$ cat src/rtl/wb_pkg.sv
// -----------------------------------------------------------------------------
// wb_pkg
// Shared types and constants for the writeback arbiter slice.
//   XLEN        : register data width
//   REG_ADDR_W  : register file address width
//   ZERO_REG    : architectural x0 (hard-wired zero register)
//   wb_entry_t  : one writeback result {rd, data}, also the FIFO element type
// -----------------------------------------------------------------------------
`default_nettype none

package wb_pkg;

  localparam int XLEN       = 32;
  localparam int REG_ADDR_W = 5;

  localparam logic [REG_ADDR_W-1:0] ZERO_REG = 5'd0;

  typedef struct packed {
    logic [REG_ADDR_W-1:0] rd;
    logic [XLEN-1:0]       data;
  } wb_entry_t;

endpackage : wb_pkg

`default_nettype wire

$ cat src/rtl/wb_arbiter_if.sv
// -----------------------------------------------------------------------------
// wb_arbiter_if
// Bundles the writeback arbiter's result sources and register-file write port.
//   pipe_valid/pipe_rd/pipe_data : in-order pipeline result (no backpressure)
//   ll_valid/ll_ready/ll_rd/ll_data : long-latency result, valid/ready
//   pipe_stall : advisory hold request back to the pipeline
//   rd_addr/wr_data/wr_en : registered register-file write port
//   fifo_count : number of buffered long-latency results
// Modports:
//   master : result producers / register-file side (drives the inputs)
//   slave  : the arbiter
// -----------------------------------------------------------------------------
`default_nettype none

interface wb_arbiter_if #(
  parameter int DEPTH = 2
);
  import wb_pkg::*;

  localparam int CNT_W = $clog2(DEPTH) + 1;

  logic                  pipe_valid;
  logic [REG_ADDR_W-1:0] pipe_rd;
  logic [XLEN-1:0]       pipe_data;

  logic                  ll_valid;
  logic                  ll_ready;
  logic [REG_ADDR_W-1:0] ll_rd;
  logic [XLEN-1:0]       ll_data;

  logic                  pipe_stall;

  logic [REG_ADDR_W-1:0] rd_addr;
  logic [XLEN-1:0]       wr_data;
  logic                  wr_en;

  logic [CNT_W-1:0]      fifo_count;

  modport master (
    output pipe_valid, pipe_rd, pipe_data,
    output ll_valid, ll_rd, ll_data,
    input  ll_ready, pipe_stall,
    input  rd_addr, wr_data, wr_en, fifo_count
  );

  modport slave (
    input  pipe_valid, pipe_rd, pipe_data,
    input  ll_valid, ll_rd, ll_data,
    output ll_ready, pipe_stall,
    output rd_addr, wr_data, wr_en, fifo_count
  );

endinterface : wb_arbiter_if

`default_nettype wire

$ cat src/rtl/wb_arbiter_fifo.sv
// -----------------------------------------------------------------------------
// wb_fifo
// Synchronous DEPTH-entry FIFO of wb_entry_t used to park long-latency results
// while the pipeline owns the register-file write port.
// Ports:
//   clk, rst  : clock, synchronous active-high reset (clears pointers/count)
//   i_push    : write i_entry at the tail (caller guarantees not full)
//   i_entry   : entry to push
//   i_pop     : drop the head (caller guarantees not empty)
//   o_head    : current head entry (valid when !o_empty)
//   o_count   : occupancy, 0..DEPTH
//   o_empty   : occupancy is zero
// DEPTH must be a power of two so the pointers wrap naturally.
// -----------------------------------------------------------------------------
`default_nettype none

module wb_fifo
  import wb_pkg::*;
#(
  parameter  int DEPTH = 2,
  localparam int PTR_W = $clog2(DEPTH),
  localparam int CNT_W = PTR_W + 1
) (
  input  wire logic             clk,
  input  wire logic             rst,
  input  wire logic             i_push,
  input  wire wb_entry_t        i_entry,
  input  wire logic             i_pop,
  output wb_entry_t             o_head,
  output logic      [CNT_W-1:0] o_count,
  output logic                  o_empty
);

  wb_entry_t        r_mem [DEPTH];
  logic [PTR_W-1:0] r_wr_ptr;
  logic [PTR_W-1:0] r_rd_ptr;
  logic [CNT_W-1:0] r_count;

  // Storage is data only; contents behind an empty FIFO are never observed.
  always_ff @(posedge clk) begin
    if (i_push) begin
      r_mem[r_wr_ptr] <= i_entry;
    end
  end

  always_ff @(posedge clk) begin
    if (rst) begin
      r_wr_ptr <= '0;
      r_rd_ptr <= '0;
      r_count  <= '0;
    end else begin
      if (i_push) r_wr_ptr <= r_wr_ptr + 1'b1;
      if (i_pop)  r_rd_ptr <= r_rd_ptr + 1'b1;
      case ({i_push, i_pop})
        2'b10:   r_count <= r_count + 1'b1;
        2'b01:   r_count <= r_count - 1'b1;
        default: r_count <= r_count;
      endcase
    end
  end

  assign o_head  = r_mem[r_rd_ptr];
  assign o_count = r_count;
  assign o_empty = (r_count == '0);

endmodule : wb_fifo

`default_nettype wire

$ cat src/rtl/wb_arbiter.sv
// -----------------------------------------------------------------------------
// wb_arbiter
// Writeback arbiter for the single write port of register_file. Merges
// in-order pipeline results (fixed highest priority, no backpressure) with
// long-latency results (valid/ready), parking the latter in wb_fifo while the
// pipeline owns the port. Raises an advisory pipe_stall when buffered results
// have gone STARVE_LIMIT consecutive cycles without being drained.
// Ports:
//   clk  : clock, all state on the rising edge
//   rst  : synchronous active-high reset; flushes the FIFO and any
//          accepted-but-unwritten results
//   bus  : wb_arbiter_if.slave (sources, stall, write port, fifo_count)
// Parameters:
//   DEPTH        : long-latency FIFO entries (power of two, >= 2)
//   STARVE_LIMIT : non-pop cycles with a non-empty FIFO before pipe_stall
// Optional build macro:
//   WB_X0_FILTER_EN : drop results targeting x0 instead of writing them; a
//                     pipeline x0 result then frees the port for a FIFO pop.
// -----------------------------------------------------------------------------
`default_nettype none

module wb_arbiter
  import wb_pkg::*;
#(
  parameter  int DEPTH        = 2,
  parameter  int STARVE_LIMIT = 4,
  localparam int CNT_W        = $clog2(DEPTH) + 1,
  localparam int SW           = $clog2(STARVE_LIMIT + 1)
) (
  input  wire logic    clk,
  input  wire logic    rst,
  wb_arbiter_if.slave  bus
);

  // FIFO interface
  logic             w_push;
  logic             w_pop;
  wb_entry_t        w_head;
  logic [CNT_W-1:0] w_count;
  logic             w_empty;

  // Source qualification
  logic             w_ll_ready;
  logic             w_ll_fire;
  logic             w_pipe_take;
  logic             w_ll_keep;
  wb_entry_t        w_ll_entry;
  wb_entry_t        w_pipe_entry;

  // Selection for the output register
  logic             w_sel_vld;
  wb_entry_t        w_sel;

  // Output register stage
  logic                  r_vld_p1;
  logic [REG_ADDR_W-1:0] r_rd_p1;
  logic [XLEN-1:0]       r_data_p1;

  logic [SW-1:0]         r_starve;

  wb_fifo #(
    .DEPTH (DEPTH)
  ) u_fifo (
    .clk     (clk),
    .rst     (rst),
    .i_push  (w_push),
    .i_entry (w_ll_entry),
    .i_pop   (w_pop),
    .o_head  (w_head),
    .o_count (w_count),
    .o_empty (w_empty)
  );

  assign w_ll_entry   = '{rd: bus.ll_rd,   data: bus.ll_data};
  assign w_pipe_entry = '{rd: bus.pipe_rd, data: bus.pipe_data};

  // ll_ready depends only on registered occupancy so the long-latency source
  // never sees a combinational path from its own valid.
  assign w_ll_ready = !rst && (w_count < CNT_W'(DEPTH));
  assign w_ll_fire  = bus.ll_valid && w_ll_ready;

`ifdef WB_X0_FILTER_EN
  // An x0 pipeline result does not claim the port; an x0 ll result is
  // accepted by the handshake and then silently dropped.
  assign w_pipe_take = bus.pipe_valid && (bus.pipe_rd != ZERO_REG);
  assign w_ll_keep   = w_ll_fire && (bus.ll_rd != ZERO_REG);
`else
  assign w_pipe_take = bus.pipe_valid;
  assign w_ll_keep   = w_ll_fire;
`endif

  // Fixed priority: pipeline, then FIFO head, then direct ll bypass.
  // Bypass only happens with an empty FIFO, which keeps ll results in order.
  always_comb begin
    w_push    = 1'b0;
    w_pop     = 1'b0;
    w_sel_vld = 1'b0;
    w_sel     = w_pipe_entry;
    if (w_pipe_take) begin
      w_sel_vld = 1'b1;
      w_sel     = w_pipe_entry;
      w_push    = w_ll_keep;
    end else if (!w_empty) begin
      w_sel_vld = 1'b1;
      w_sel     = w_head;
      w_pop     = 1'b1;
      w_push    = w_ll_keep;
    end else if (w_ll_keep) begin
      w_sel_vld = 1'b1;
      w_sel     = w_ll_entry;
    end
  end

  // ---- stage p0 -> p1 : register-file write port ----
  // Address/data hold their last value when nothing is selected.
  always_ff @(posedge clk) begin
    if (rst) begin
      r_vld_p1  <= 1'b0;
      r_rd_p1   <= '0;
      r_data_p1 <= '0;
    end else begin
      r_vld_p1 <= w_sel_vld;
      if (w_sel_vld) begin
        r_rd_p1   <= w_sel.rd;
        r_data_p1 <= w_sel.data;
      end
    end
  end

  // Counts consecutive cycles where buffered results could not drain.
  always_ff @(posedge clk) begin
    if (rst) begin
      r_starve <= '0;
    end else if (w_empty || w_pop) begin
      r_starve <= '0;
    end else if (r_starve < SW'(STARVE_LIMIT)) begin
      r_starve <= r_starve + 1'b1;
    end
  end

  assign bus.ll_ready   = w_ll_ready;
  assign bus.pipe_stall = (r_starve == SW'(STARVE_LIMIT));
  assign bus.rd_addr    = r_rd_p1;
  assign bus.wr_data    = r_data_p1;
  assign bus.wr_en      = r_vld_p1;
  assign bus.fifo_count = w_count;

endmodule : wb_arbiter

`default_nettype wire

$ cat src/flat_wrapper.sv
// flat-port wrapper written by rule: the top's interface ports become plain ports
module wb_arbiter_flat import wb_pkg::*;
#(
  parameter  int DEPTH        = 2,
  parameter  int STARVE_LIMIT = 4,
  localparam int CNT_W        = $clog2(DEPTH) + 1,
  localparam int SW           = $clog2(STARVE_LIMIT + 1)
)
  (clk, rst, bus_pipe_valid, bus_pipe_rd, bus_pipe_data, bus_ll_valid, bus_ll_rd, bus_ll_data, bus_ll_ready, bus_pipe_stall, bus_rd_addr, bus_wr_data, bus_wr_en, bus_fifo_count);
  wb_arbiter_if #(.DEPTH(DEPTH)) bus_i ();
  input  wire logic clk;
  input  wire logic rst;
  input wire logic [$bits(bus_i.pipe_valid)-1:0] bus_pipe_valid;
  input wire logic [$bits(bus_i.pipe_rd)-1:0] bus_pipe_rd;
  input wire logic [$bits(bus_i.pipe_data)-1:0] bus_pipe_data;
  input wire logic [$bits(bus_i.ll_valid)-1:0] bus_ll_valid;
  input wire logic [$bits(bus_i.ll_rd)-1:0] bus_ll_rd;
  input wire logic [$bits(bus_i.ll_data)-1:0] bus_ll_data;
  output wire logic [$bits(bus_i.ll_ready)-1:0] bus_ll_ready;
  output wire logic [$bits(bus_i.pipe_stall)-1:0] bus_pipe_stall;
  output wire logic [$bits(bus_i.rd_addr)-1:0] bus_rd_addr;
  output wire logic [$bits(bus_i.wr_data)-1:0] bus_wr_data;
  output wire logic [$bits(bus_i.wr_en)-1:0] bus_wr_en;
  output wire logic [$bits(bus_i.fifo_count)-1:0] bus_fifo_count;
  assign bus_i.pipe_valid = bus_pipe_valid;
  assign bus_i.pipe_rd = bus_pipe_rd;
  assign bus_i.pipe_data = bus_pipe_data;
  assign bus_i.ll_valid = bus_ll_valid;
  assign bus_i.ll_rd = bus_ll_rd;
  assign bus_i.ll_data = bus_ll_data;
  assign bus_ll_ready = bus_i.ll_ready;
  assign bus_pipe_stall = bus_i.pipe_stall;
  assign bus_rd_addr = bus_i.rd_addr;
  assign bus_wr_data = bus_i.wr_data;
  assign bus_wr_en = bus_i.wr_en;
  assign bus_fifo_count = bus_i.fifo_count;
  wb_arbiter #(.DEPTH(DEPTH), .STARVE_LIMIT(STARVE_LIMIT)) u_core (.clk(clk), .rst(rst), .bus(bus_i));
endmodule
$ cat config.mk
export PLATFORM = asap7
export DESIGN_NAME = wb_arbiter_flat
export DESIGN_NICKNAME = d
export VERILOG_FILES = /design/src/rtl/wb_pkg.sv /design/src/rtl/wb_arbiter_if.sv /design/src/rtl/wb_arbiter_fifo.sv /design/src/rtl/wb_arbiter.sv /design/src/flat_wrapper.sv
export SDC_FILE = /design/constraint.sdc
export NUM_CORES = 1
export LEC_CHECK = 0
export BUFFER_PORTS_ARGS = -buffer_cell BUFx2_ASAP7_75t_R
export CORE_UTILIZATION = 61
export CORNER = WC
export DETAILED_ROUTE_END_ITERATION = 12
export HOLD_SLACK_MARGIN = 6.0
export PLACE_DENSITY_LB_ADDON = 0.15
export RECOVER_POWER = 100
export SYNTH_ARGS = -nofsm -noshare
export SYNTH_HDL_FRONTEND = slang
export SYNTH_SLANG_ARGS = --single-unit
$ cat constraint.sdc
# times in ps, capacitances in fF
create_clock -name clk -period 690 [get_ports clk]
set_input_delay 34.5 -clock clk [delete_from_list [all_inputs] [get_ports clk]]
set_output_delay 34.5 -clock clk [all_outputs]
set_load 0.5 [all_outputs]
; Word level (Yosys, flattened, before mapping)
; Memories as Yosys holds them, arrays and structs flattened. A register that Yosys moved wholly into a read port is not among the register bits.
; Index checks and enable logic that the tools add are counted.
[word_totals]
ff_bits = 45
ramBits = 74
word_cells = 40
n_memories = 1
[mem_list]
columns = name, words, word_bits, rd, rd_ports_with_merged_regs, write_ports, line_no
row1 = u_core.u_fifo.r_mem, 2, 37, 1, 1, 1, wb_arbiter_fifo.sv:34  ; wb_entry_t r_mem [DEPTH];
[op_classes]
add_sub_neg = 5
magnitude_cmp = 2
eq_ne = 3
muxes = 15
reduce_logical = 7
[op_table]
columns = operator, count
row1 = 2-to-1 mux 37 bit, 3
row2 = 2-to-1 mux 1 bit, 11
row3 = one-hot mux 2 bit (2 select lines), 1
row4 = adder 3 x 1 -> 3 bit (second input constant), 1
row5 = == test 3 bit (second input constant), 1
row6 = less-than comparator 3 bit (second input constant), 1
row7 = adder 1 bit (second input constant), 2
row8 = adder 2 x 1 -> 2 bit (second input constant), 1
row9 = == test 2 x 1 -> 1 bit (second input constant), 1
row10 = == test 2 bit (second input constant), 1
row11 = logical AND 1 bit, 2
row12 = zero test 2 bit, 1
row13 = less-than comparator 2 bit (second input constant), 1
row14 = nonzero test 2 bit, 1
row15 = OR reduction 2 bit, 1
row16 = subtractor 2 x 1 -> 2 bit (second input constant), 1
row17 = zero test 1 bit, 1
row18 = logical OR 1 bit, 1

; Depth between registers and ports, before layout
; Gate-level depths: netlist of run 1.
[logic_depth]
depth_word = 7
depth_mapped = 8

; Modules after synthesis
; Synthesis of run 1 repeated with hierarchy kept, for this count alone.
[unflattened]
cells_unflattened = 732
area_unflattened_um2 = 89.230
[modules_own_cells]
columns = mod, n_inst, cells_each, area_per_inst_um2, seq_area_each_um2
row1 = wb_fifo, 1, 386, 50.461, 23.036
row2 = wb_arbiter, 1, 346, 38.768, 11.956

; Worst setup path after synthesis of run 1
; Ideal clock, no wire load.
[synth_path]
path_kind = reg-to-reg
startpoint = reg u_core.u_fifo.r_count[0], in the netlist u_core.u_fifo.o_count[0]
endpoint = reg u_core.r_data_p1[25], in the netlist u_core.bus.wr_data[25]
setup_ps = 27.3
arrival_ps = 362.6
slack_ps = 300.1
path_stages_with_launch = 8
path_buffers = 3
synth_period_minus_slack_ps = 389.9
cell_sequence = DFFHQNx1 > AND2x4 > OA211x2 > BUFx6f > BUFx4f > NAND2x1 > OA211x2 > BUFx3
[synth_via]
elab_chain_cells = 6
elab_cells_between_ends = 10
classes_between = order compare: 1 / mux: 6 / reduce/logical: 3
[synth_rtl]
columns = element, line_no
row1 = start: declaration, wb_arbiter_fifo.sv:37  ; logic [CNT_W-1:0] r_count;
row2 = start signal: assignment, wb_arbiter_fifo.sv:55  ; 2'b10: r_count <= r_count + 1'b1;
row3 = start signal: assignment, wb_arbiter_fifo.sv:56  ; 2'b01: r_count <= r_count - 1'b1;
row4 = start signal: assignment, wb_arbiter_fifo.sv:57  ; default: r_count <= r_count;
row5 = less-than comparator 2 bit, wb_arbiter.sv:79  ; assign w_ll_ready = !rst && (w_count < CNT_W'(DEPTH));
row6 = logical AND 1 bit, wb_arbiter.sv:79
row7 = logical AND 1 bit, wb_arbiter.sv:80  ; assign w_ll_fire = bus.ll_valid && w_ll_ready;
row8 = 2-to-1 mux 37 bit / 2-to-1 mux 1 bit (equally long branches), wb_arbiter.sv:108  ; end else if (w_ll_keep) begin
row9 = 2-to-1 mux 37 bit / 2-to-1 mux 1 bit (equally long branches), wb_arbiter.sv:103  ; end else if (!w_empty) begin
row10 = 2-to-1 mux 37 bit / 2-to-1 mux 1 bit (equally long branches), wb_arbiter.sv:99  ; if (w_pipe_take) begin
row11 = end signal: assignment, wb_arbiter.sv:125  ; r_data_p1 <= w_sel.data;
row12 = end: declaration, wb_arbiter.sv:57  ; logic [XLEN-1:0] r_data_p1;
; Parallel ways exist; a longest one is shown, timed or not.
; A chain may end at the register's enable or synchronous reset.

; Worst setup path after layout of run 1
[layout_path]
startpoint = reg u_core.u_fifo.r_count[0], in the netlist u_core.u_fifo.o_count[0]
endpoint = mem u_core.u_fifo.r_mem[0][20] in the netlist's numbering
[layout_via]
elab_chain_cells = 7
elab_cells_between_ends = 8
classes_between = order compare: 1 / mux: 4 / reduce/logical: 3
[layout_rtl]
columns = element, line_no
row1 = less-than comparator 2 bit, wb_arbiter.sv:79
row2 = logical AND 1 bit, wb_arbiter.sv:79
row3 = logical AND 1 bit, wb_arbiter.sv:80
row4 = 2-to-1 mux 1 bit, wb_arbiter.sv:103
row5 = 2-to-1 mux 1 bit *, wb_arbiter.sv:99
row6 = 2-to-1 mux 1 bit *, wb_arbiter_fifo.sv:41  ; if (i_push) begin
row7 = 2-to-1 mux 1 bit (implied by the code) *, wb_arbiter_fifo.sv:42  ; r_mem[r_wr_ptr] <= i_entry;
row8 = end: declaration, wb_arbiter_fifo.sv:34
; Every way passes the cells marked *; elsewhere a longest branch is shown, timed or not.

==> results of run 1 <==
## metrics by stage
| step | hold WS [ps] | area, µm² | utilization, % | total power [W] | std cells |
|---|---|---|---|---|---|
| after floorplan | 29.85 | 88.35 | - | 0.0003464 | 708 |
| after global placement | 67.09 | 91.27 | 64.09 | 0.0003569 | 824 |
| after detailed placement | 68.13 | 91.27 | 64.09 | 0.0003590 | 824 |
| after CTS | 7.975 | 104.5 | 73.40 | 0.0005288 | 972 |
| after global routing | 8.096 | 104.2 | 73.17 | 0.0005436 | 973 |
| final | 14.44 | 104.2 | 73.17 | 0.0005279 | 973 |
## worst min path at each step
stage	startpoint	end	slack, ps	cells after the start
global route	rst	u_core.bus.wr_en$_SDFF_PP0_	8	5
CTS	bus_pipe_data[0]	u_core.bus.wr_data[0]$_SDFFE_PP0P_	8	3
finish	rst	u_core.bus.wr_en$_SDFF_PP0_	14	5
floorplan	rst	u_core.bus.wr_en$_SDFF_PP0_	30	1
global placement	rst	u_core.bus.wr_en$_SDFF_PP0_	67	2
detailed placement	rst	u_core.bus.wr_en$_SDFF_PP0_	68	2
## per-layer routing
metal  up-vias  GRT usage, %  share of wire [%]
M7           -             0                  0
M6           0             0                  0
M5           0         4.457                4.4
M4          86         3.741                 10
M3         459         23.52                 49
M2        3534         24.37                 36
M1        2757             -                  -
## synth_stat cells
cell	n
AND2x2	5
AND2x4	1
AND3x1	4
AND4x1	75
AND4x2	1
AO21x1	99
AO21x2	13
AO221x1	1
AO222x2	36
BUFx2	41
BUFx3	38
BUFx4f	7
BUFx6f	14
DFFHQNx1	120
INVx1	117
INVx2	2
INVx3	1
NAND2x1	36
NAND3x2	2
NOR2x1	38
NOR2x2	1
OA211x2	41
OA21x2	4
OAI21x1	2
OR3x1	3
OR4x1	1
OR5x1	1
XNOR2x2	4
## power breakdown
group	switching [W]	internal [W]	leakage, nW
logic	0.0000519	0.0000669	778
registers	0.0000201	0.000224	349
clock network	0.0000610	0.000103	90.9
total	0.000133	0.000394	1220
## final cells by class
| cell class | count | area, µm² | share of cell area, % |
|---|---|---|---|
| Tap cell | 88 | 2.566 | 2.463 |
| Multi-Input combinational cell | 368 | 38.51 | 36.95 |
| Sequential cell | 120 | 35.06 | 33.65 |
| Inverter | 120 | 5.293 | 5.079 |
| Clock buffer | 30 | 4.666 | 4.477 |
| Timing Repair Buffer | 246 | 18.04 | 17.31 |
| Clock inverter | 1 | 0.07290 | 0.06996 |
## tightest hold or removal path: stages
cell,delay [ps]
BUFx2,19
BUFx2,30
BUFx2,30
NOR2x1,14
BUFx2,27
## registers in the layout, indices dropped and copies added, names as in the netlist, named ones only
register	flops
u_core.bus.wr_en	1
u_core.r_starve	3
u_core.u_fifo.r_mem	74
u_core.bus.wr_data	32
u_core.u_fifo.r_wr_ptr	1
u_core.bus.rd_addr	5
u_core.u_fifo.o_count	2
u_core.u_fifo.r_rd_ptr	1
## kinds of logic (layout without fill, tap and decap cells)
logic type / Yosys count / after routing / synth area share, %
buffers and inverters: 220 / 397 / 16.39
AO/OA/AOI/OAI: 196 / 196 / 24.74
AND/OR/NAND/NOR: 168 / 168 / 18.55
flip-flops: 120 / 120 / 39.60
XOR/XNOR: 4 / 4 / 0.7261
## what timing repair did
action,in CTS,in global routing
hold endpoints to repair,114,1
gates resized for setup,0,0
hold buffers,117,1
==> metrics.md, run 1 <==
| Metric | Value |
|---|---|
| M4 WL | 188 µm |
| Syn avg cell area | 0.1248 µm² |
| Cts bufs inserted | 17 |
| Post-layout nets | 951 |
| # DRC | 0 |
| DR vias/cell | 7.026 |
| CP max stage cell | NAND3x1 |
| Die height | 14.04 µm |
| Worst r2r dst | u_core.u_fifo.r_mem[0][20]$_DFFE_PP_ |
| PD cells | ~5100 nW/µm² |
| GRT Overall Usage | 11.52% |
| Vias post-DR | 6,836 |
| GP Congestion | about 0.54 |
| R2r setup slk | 89 ps |
| Critical path arrival | about 700 ps |
| Hold Violations, Final | 0 |
| Synthesized flop and latch total | 120 |
| Largest net degree at the start of global routing | 83 |
| Post-synth top area share | roughly two fifths |
| Setup Viol. Count Final | 0 |
| RR Startpoint | u_core.u_fifo.o_count[0]$_SDFFE_PP0P_ |
| CP Max Fanout | 37 |
| Die X | around 14 µm |
| Leading area contributor after synthesis | DFFHQNx1 |
| Worst setup startpoint | u_core.u_fifo.o_count[0]$_SDFFE_PP0P_ |
| RSZ-0062 raised after global routing | false |
| Crit path depth | 4 |
| Hold Path Class | in -> reg |
| WL M3 | roughly 900 µm |
| Clk_skew | 9.994 ps |
| Place WS | 146.4 ps |
| Layout fillers | just over 700 |
| Violated checks | max-slew violations |
| Chain of cells forming the critical path | INVx1, OA211x2, NAND3x1, AO21x2 |
| Crit path launch type | flip-flop |
| Post-Syn Nets | 786 |
| Final HPWL from detailed placement | 1088 µm |
| Cell Area, Synth | 88.36 µm² |
| Total grt overflow | 0 |
| TritonCTS clock tree | done |
| CP endpoint kind | flip-flop |
| Routed len/inst | 1.859 µm |
| I/O Buffers | between 100 and 150 |
| Pins Over Slew Limit | between 100 and 150 |
| Leak | roughly 1200 nW |
| DR iter-0 viols | between 150 and 200 |
| Core Area | approximately 140 µm² |
| Post-Syn Instances | 708 |
| Worst skew pair latency | 125 ps |
| Antenna Nets Post-Route | 0 |
| Peak VDD IR | 1470 µV |
| Setup Fix Bufs, Post-CTS | 0 |
| Netlist cell types | 28 |
| Vias in the first global route | between 6,000 and 7,000 |
| Maximum Capacitance Violations | 0 |
| Status | finished with violations |
| Root buf cell | BUFx4 |
| First-pass GRT wire length | 2957 µm |
| End of the critical path | u_core.u_fifo.r_mem[0][20]$_DFFE_PP_ |
| Maximum buffer depth of the clock tree | 2 |
| Total wire length | 1809 µm |
| Layout cell share with drive strength beyond 1 | 43.84% |
| Initial Util | 62.04% |
| Area Overhead vs Synth | 17.94% |
| Kind of cell adding the most delay to the critical path | simple AND/OR/NAND/NOR gates |
| Wl on M2 | 655 µm |
| Crit-path max cell delay | ~230 ps |
| Num ports | 120 |
| Setup ws final | 89.16 ps |
| Largest cells by area after synthesis | DFFHQNx1 40%, AO21x1 9.8%, AND4x1 8.7% |
| Setup TNS | 0 ps |
| Worst slew margin | -35.92% |
| Rows | 44 |
| Most common cell after layout, fill and taps aside | BUFx2 |
| H-tree depth | 4 |
| Least-Margin Pin Slew | approximately 430 ps |
| 1st-pass router iterations | 4 |
| CTS Sinks | 120 |
| Reg2reg path depth | 4 |
| Die area | slightly below 200 µm² |
| Buf+Inv Stages, Crit Path | 1 |
| FMAX | 1664 MHz |
| Fin crit period | 600.8 ps |
| Register area share after synthesis | 39.60% |
| Tcrit/Tclk final | a little under 90% |
| Worst Path Required | about 790 ps |
| Commonest cells after routing, fill and taps aside | 250 x BUFx2, 117 x INVx1, 117 x DFFHQNx1, 99 x AO21x1, 75 x AND4x1 |
| Ant diodes | 0 |
| Syn. warnings | 1 |
| Worst-path clk slew | 20 ps |
| Crit path kind | reg -> reg |
(Power assumes the default switching activity.)
==> inputs of run 2 (changes only) <==
--- a/config.mk
+++ b/config.mk
@@ -7,4 +7,5 @@
 export LEC_CHECK = 0
 export BUFFER_PORTS_ARGS = -buffer_cell BUFx2_ASAP7_75t_R
+export CORE_MARGIN = 2.5
 export CORE_UTILIZATION = 61
 export CORNER = WC
==> constraint.sdc (replaced) <==
# times in ps, capacitances in fF
create_clock -name clk -period 690 [get_ports clk]
set_input_delay 69 -clock clk [delete_from_list [all_inputs] [get_ports clk]]
set_output_delay 69 -clock clk [all_outputs]
set_load 0.5 [all_outputs]
==> run 2 against run 1 <==
  * The run still ends with max-slew violations unresolved
  * Largest cell class unchanged
  * Core utilization down 2.1 points
  * Register-to-register slack better by 6 ps
  * Clock power up 8%
  * Final area down 5.1%
  * Critical path type unchanged
  * Highest routed layer unchanged
  * Clock skew down 2.9 ps
  * Hold slack worse by 0.84 ps
  * First-iteration DRC count up 18%
==> metrics.md, run 2 (synthesis gave the netlist of run 1 again) <==
| Metric | Value |
|---|---|
| Worst skew pair latency | 122 ps (-3 ps) |
| Placement Cell Area | 91.36 µm² (about the same) |
| PD cells | 5403 nW/µm² (+6.6%) |
| First-pass GRT wire length | 3094 µm (+4.6%) |
| Status | finished with violations |
| Total grt overflow | 0 (unchanged) |
| R2r setup slk | 95 ps (+6 ps) |
| Die height | 17.04 µm (+21%) |
| Routed len/inst | 2.252 µm (+21%) |
| Post-layout nets | 873 (-8.2%) |
| Crit path launch type | flip-flop |
| CP endpoint kind | flip-flop |
| Setup ws final | 94.94 ps (+5.785 ps) |
| Clk_skew | 7.097 ps (-2.897 ps) |
| Antenna Nets Post-Route | 0 (unchanged) |
| Register area | 35.06 µm² (unchanged) |
| Hold Violations, Final | 0 (unchanged) |
| Vias in the first global route | 6,111 (-8.2%) |
| Least-Margin Pin Slew | 464.3 ps (+29.35 ps) |
| Violated checks | max-slew violations |
| Layout cell share with drive strength beyond 1 | 38.49% (-5.4 points) |
| Critical path arrival | 692 ps (-8 ps) |
| H-tree depth | 4 (unchanged) |
| Hold Path Class | in -> reg |
| # DRC | 0 (unchanged) |
| I/O Buffers | 119 (unchanged) |
| Hold Crit Start | rst |
| Setup Viol. Count Final | 0 (unchanged) |
| 1st-pass router iterations | 4 (unchanged) |
| CP Max Fanout | 82 (+120%) |
| Chain of cells forming the critical path | BUFx5, NAND3x1, AO21x2 |
| Root buf cell | BUFx4 |
| Layout fillers | 720 (+0.98%) |
| FMAX | 1681 MHz (+0.97%) |
| Commonest cells after routing, fill and taps aside | 174 x BUFx2, 117 x INVx1, 117 x DFFHQNx1, 99 x AO21x1, 75 x AND4x1 |
| Area Overhead vs Synth | 11.98% |
| Cts bufs inserted | 17 (unchanged) |
| Maximum buffer depth of the clock tree | 2 (unchanged) |
| CP max stage cell | NAND3x1 |
| GP Congestion | 0.5303 (-2.2%) |
| Kind of cell adding the most delay to the critical path | simple AND/OR/NAND/NOR gates |
| Largest net degree at the start of global routing | 83 (unchanged) |
| Buf+Inv Stages, Crit Path | 1 (unchanged) |
| Final HPWL from detailed placement | 1282 µm (+18%) |
| Num ports | 120 (unchanged) |
| Peak VDD IR | 2481 µV (+69%) |
| Final instance area | 98.94 µm² (-5.1%) |
| Crit path kind | reg -> reg |
| Post-Place Cells | 823 (-0.12%) |
| Setup TNS | 0 ps (unchanged) |
| Worst Path Required | 787 ps (-2 ps) |
| Post-route non-filler standard cell count | 894 (-8.1%) |
| Pins Over Slew Limit | 112 (unchanged) |
| Worst slew margin | -45.09% (-9.2 points) |
| Hold_buf cts | 39 (-67%) |
| Tcrit/Tclk final | 86.24% (-0.84 points) |
| TritonCTS clock tree | done |
| Crit-path max cell delay | 253 ps (+20 ps) |
| Maximum Capacitance Violations | 0 (unchanged) |
| CTS Sinks | 120 (unchanged) |
| GRT Overall Usage | 8.309% (-3.2 points) |
| RSZ-0062 raised after global routing | false |
| Setup Fix Bufs, Post-CTS | 0 (unchanged) |
| Total wire length | 2013 µm (+11%) |
| Fin crit period | 595.1 ps (-5.784 ps) |
| Core Util, Final | 71.09% (-2.1 points) |
| Place WS | 143.0 ps (-3.425 ps) |
| Initial Util | 63.48% (+1.4 points) |
| Area of the multi-input gates | 38.51 µm² (unchanged) |
| Die area | 290.2 µm² (+47%) |
| Worst setup startpoint | u_core.u_fifo.o_count[1]$_SDFFE_PP0P_ |
| Vias post-DR | 6,688 (-2.2%) |
| Worst-path clk slew | 20 ps (about the same) |
| Leak | 1157 nW (-5.0%) |
| Post-CTS Resized | 0 (unchanged) |
| Top reg by flops | u_core.u_fifo.r_mem |
| DR vias/cell | 7.481 (+6.5%) |
| Rows | 43 (-2.3%) |
| RR Startpoint | u_core.u_fifo.o_count[1]$_SDFFE_PP0P_ |
| Largest register FFs | 74 (unchanged) |
| Most common cell after layout, fill and taps aside | BUFx2 |
| Core Area | 139.2 µm² (-2.3%) |
| Die X | 17.04 µm (+21%) |
| Ant diodes | 0 (unchanged) |
| DR iter-0 viols | 190 (+18%) |
## run 2: worst register-to-register path, stage delays in order (launching register included)
cell and delay [ps]:
DFFHQNx3 106, BUFx5 92, NAND3x1 270, AO21x2 103
## run 2: path summary, 6_finish.rpt
| check | cells after the start | to |
|---|---|---|
| setup / recovery | 3 | u_core.u_fifo.r_mem[0][19]$_DFFE_PP_ |
| hold / removal | 4 | u_core.r_starve[2]$_SDFFE_PP0N_ |
| hold reg to reg | 2 | u_core.u_fifo.r_mem[0][7]$_DFFE_PP_ |
| setup reg to reg | 3 | u_core.u_fifo.r_mem[0][19]$_DFFE_PP_ |
## run 2: metal layers
layer / global-route usage, % / wire [µm] / vias up / share of wire, %
M1: - / - / 2602 / -
M2: 18.17 / 733 / 3520 / 36
M3: 15.23 / 901 / 479 / 45
M4: 3.899 / 270 / 87 / 13
M5: 3.534 / 108 / 0 / 5.4
M6: 0 / 0 / 0 / 0
M7: 0 / 0 / - / 0
## run 2: power breakdown
group	switching (W)	internal [W]
combinational	0.0000507	0.0000623
sequential	0.0000200	0.000224
clock	0.0000614	0.000115
## run 2: final cells by class
type	instances	share of cell area, %
Tap cell	86	2.535
Sequential cell	120	35.44
Multi-Input combinational cell	368	38.92
Clock buffer	32	5.217
Timing Repair Buffer	168	12.54
Inverter	120	5.349
## run 2: stage by stage
step	power, W	hold slack, ps
5_1_grt	0.0005497	9.633
4_1_cts	0.0005354	12.82
3_3_place_gp	0.0003569	96.57
6_report	0.0005345	13.60
3_5_place_dp	0.0003590	96.41
2_1_floorplan	0.0003464	64.35
==> inputs of run 3 (changes only) <==
- CORE_UTILIZATION: 61 -> 57
- clock period: 690 -> 610 ps (I/O delays scaled with it)
==> run 3 against run 2 <==
  * The run still ends with max-slew violations unresolved
  * Sequential cell count did not move
  * Critical path type unchanged
  * Critical path depth increased by 1
  * Sequential power grew 14%
  * Core utilization shrank 5.2 points
  * Hold slack improved by 1.9 ps
  * Critical endpoint is now u_core.bus.rd_addr[2]$_SDFFE_PP0P_
  * Count of clock-buffer cells in the layout decreased by 2
  * Clock power is 8% higher
  * Clock skew is 0.13 ps lower
==> metrics.md, run 3 (synthesis gave the netlist of run 1 again) <==
| Metric | Value |
|---|---|
| Total wire length | 1950 µm (-3.1%) |
| Total power draw | 0.0005972 W (+12%) |
| Layout fillers | 788 (+9.4%) |
| Vias post-DR | 6,459 (-3.4%) |
| Root buf cell | BUFx4 |
| Core Area | 150.2 µm² (+8.0%) |
| Reg2reg path depth | 4 (+1) |
| Worst skew pair latency | 122 ps (about the same) |
| Ant diodes | 0 (unchanged) |
| Fin crit period | 525.9 ps (-69.19 ps) |
| Hold path depth | 4 (unchanged) |
| Commonest cells after routing, fill and taps aside | 169 x BUFx2, 117 x INVx1, 117 x DFFHQNx1, 99 x AO21x1, 75 x AND4x1 |
| Clk_skew | 6.968 ps (-0.1285 ps) |
| Buf+Inv Stages, Crit Path | 0 (-1) |
| Worst Path Required | 707 ps (-80 ps) |
| CP endpoint kind | flip-flop |
| R2r setup slk | 84 ps (-11 ps) |
| RR Startpoint | u_core.u_fifo.o_count[1]$_SDFFE_PP0P_ |
| Largest net degree at the start of global routing | 83 (unchanged) |
| Hold Violations, Final | 0 (unchanged) |
| RSZ-0062 raised after global routing | false |
| Num ports | 120 (unchanged) |
| Least-Margin Pin Slew | 437.7 ps (-26.61 ps) |
| Routed len/inst | 2.176 µm (-3.3%) |
| Die height | 17.45 µm (+2.4%) |
| CTS Sinks | 120 (unchanged) |
| Most common cell after layout, fill and taps aside | BUFx2 |
| Crit-path max cell delay | 190 ps (-63 ps) |
| Rows | 45 (+4.7%) |
| H-tree depth | 4 (unchanged) |
| Setup Fix Bufs, Post-CTS | 0 (unchanged) |
| Peak VDD IR | 1908 µV (-23%) |
| Hold Path Class | in -> reg |
| Core Util, Final | 65.92% (-5.2 points) |
| Post-layout nets | 873 (unchanged) |
| PD cells | 6030 nW/µm² (+12%) |
| Antenna Nets Post-Route | 0 (unchanged) |
| Violated checks | max-slew violations |
| First-pass GRT wire length | 3026 µm (-2.2%) |
| DR vias/cell | 7.209 (-3.6%) |
| Top reg by flops | u_core.u_fifo.r_mem |
| Hold Crit Start | rst |
| Kind of cell adding the most delay to the critical path | simple AND/OR/NAND/NOR gates |
| CP Max Fanout | 38 (-54%) |
| Chain of cells forming the critical path | AND2x2, NOR2x1, AO222x2, OA211x2 |
| Crit path kind | reg -> reg |
| Maximum Capacitance Violations | 0 (unchanged) |
| Area Overhead vs Synth | 12.10% |
| I/O Buffers | 119 (unchanged) |
| GP Congestion | 0.5305 (about the same) |
| CP max stage cell | NOR2x1 |
| Leak | 1153 nW (-0.36%) |
| Hold EP | u_core.bus.wr_en$_SDFF_PP0_ |
| FMAX | 1902 MHz (+13%) |
| Worst slew margin | -36.77% (+8.3 points) |
| Setup TNS | 0 ps (unchanged) |
| Initial Util | 58.81% (-4.7 points) |
| Vias in the first global route | 5,977 (-2.2%) |
| DR iter-0 viols | 217 (+14%) |
| Tcrit/Tclk final | 86.21% (about the same) |
| Die area | 304.5 µm² (+4.9%) |
| Worst setup startpoint | u_core.u_fifo.o_count[1]$_SDFFE_PP0P_ |
| Crit path launch type | flip-flop |
| Worst-path clk slew | 20 ps (about the same) |
| Status | finished with violations |
| Maximum buffer depth of the clock tree | 2 (unchanged) |
| Total grt overflow | 0 (unchanged) |
| GRT Overall Usage | 7.640% (-0.67 points) |
| Pins Over Slew Limit | 38 (-66%) |
| TritonCTS clock tree | done |
| Setup Viol. Count Final | 0 (unchanged) |
| Critical path arrival | 623 ps (-69 ps) |
| Cts bufs inserted | 17 (unchanged) |
| Final HPWL from detailed placement | 1282 µm (about the same) |
| Largest register FFs | 74 (unchanged) |
| # DRC | 0 (unchanged) |
| Worst hold slack | 15.52 ps (+1.926 ps) |
| Worst r2r dst | u_core.bus.rd_addr[2]$_SDFFE_PP0P_ |
| Die X | 17.45 µm (+2.4%) |
| 1st-pass router iterations | 4 (unchanged) |
| Layout cell share with drive strength beyond 1 | 38.59% (+0.096 points) |
| Post-CTS Resized | 0 (unchanged) |
[run 3: cell types whose count changed in the layout (fill, tap and decap cells not counted), sizes merged]
cell,delta
BUF,-2
[run 3: worst max-delay path by stage]
| stage | to | slack [ps] | cells past startpoint |
|---|---|---|---|
| after global placement | u_core.u_fifo.r_mem[0][18]$_DFFE_PP_ | 154 | 3 |
| final | u_core.bus.rd_addr[2]$_SDFFE_PP0P_ | 84 | 4 |
| after global routing | u_core.bus.rd_addr[2]$_SDFFE_PP0P_ | 74 | 4 |
| after detailed placement | u_core.bus.wr_data[13]$_SDFFE_PP0P_ | 141 | 6 |
| after floorplan | u_core.bus.wr_data[25]$_SDFFE_PP0P_ | 220 | 7 |
| after CTS | bus_fifo_count[1] | 105 | 3 |
[run 3: metrics by stage]
stage | setup slack [ps] | instance area, µm² | std cells
finish | 84.13 | 99.04 | 896
global route | 73.83 | 99.04 | 896
floorplan | 220.1 | 88.35 | 708
global placement | 154.0 | 91.47 | 827
detailed placement | 141.4 | 91.47 | 827
CTS | 104.7 | 99.20 | 896
[run 3: worst register-to-register path: cells and delay by family (launching register included)]
kind	cells	stage delay, ps
AND/OR/NAND/NOR	2	240
AO/OA/AOI/OAI	2	157
flip-flops	1	105
[run 3: cell type report]
cell class              count  area [µm²]  area share (%)
inverters                 120       5.293           5.344
repair buffers            168       12.41           12.53
clock buffers              30       4.884           4.932
multi-input cells         368       38.77           39.14
flip-flops and latches    120       35.06           35.40
well taps                  90       2.624           2.650
[run 3: metal layers]
metal  track usage (%)  wire length, µm  up-vias
M1                   -                -     2598
M2               16.69              736     3386
M3               14.51              897      384
M4               3.229              218       87
M5               2.872               97        2
M6                   0                0        2
M7                   0                0        -
[run 3: report_power, final]
group	leakage [nW]	switching [W]	internal (W)
registers	349	0.0000231	0.000253
clock network	95.0	0.0000695	0.000122
logic	709	0.0000575	0.0000707
total	1150	0.000150	0.000446
[run 3: what timing repair did]
| item | CTS | global route |
|---|---|---|
| hold buffers | 39 | 0 |
| hold endpoints to repair | 76 | 0 |
| setup endpoints to repair | 0 | 0 |
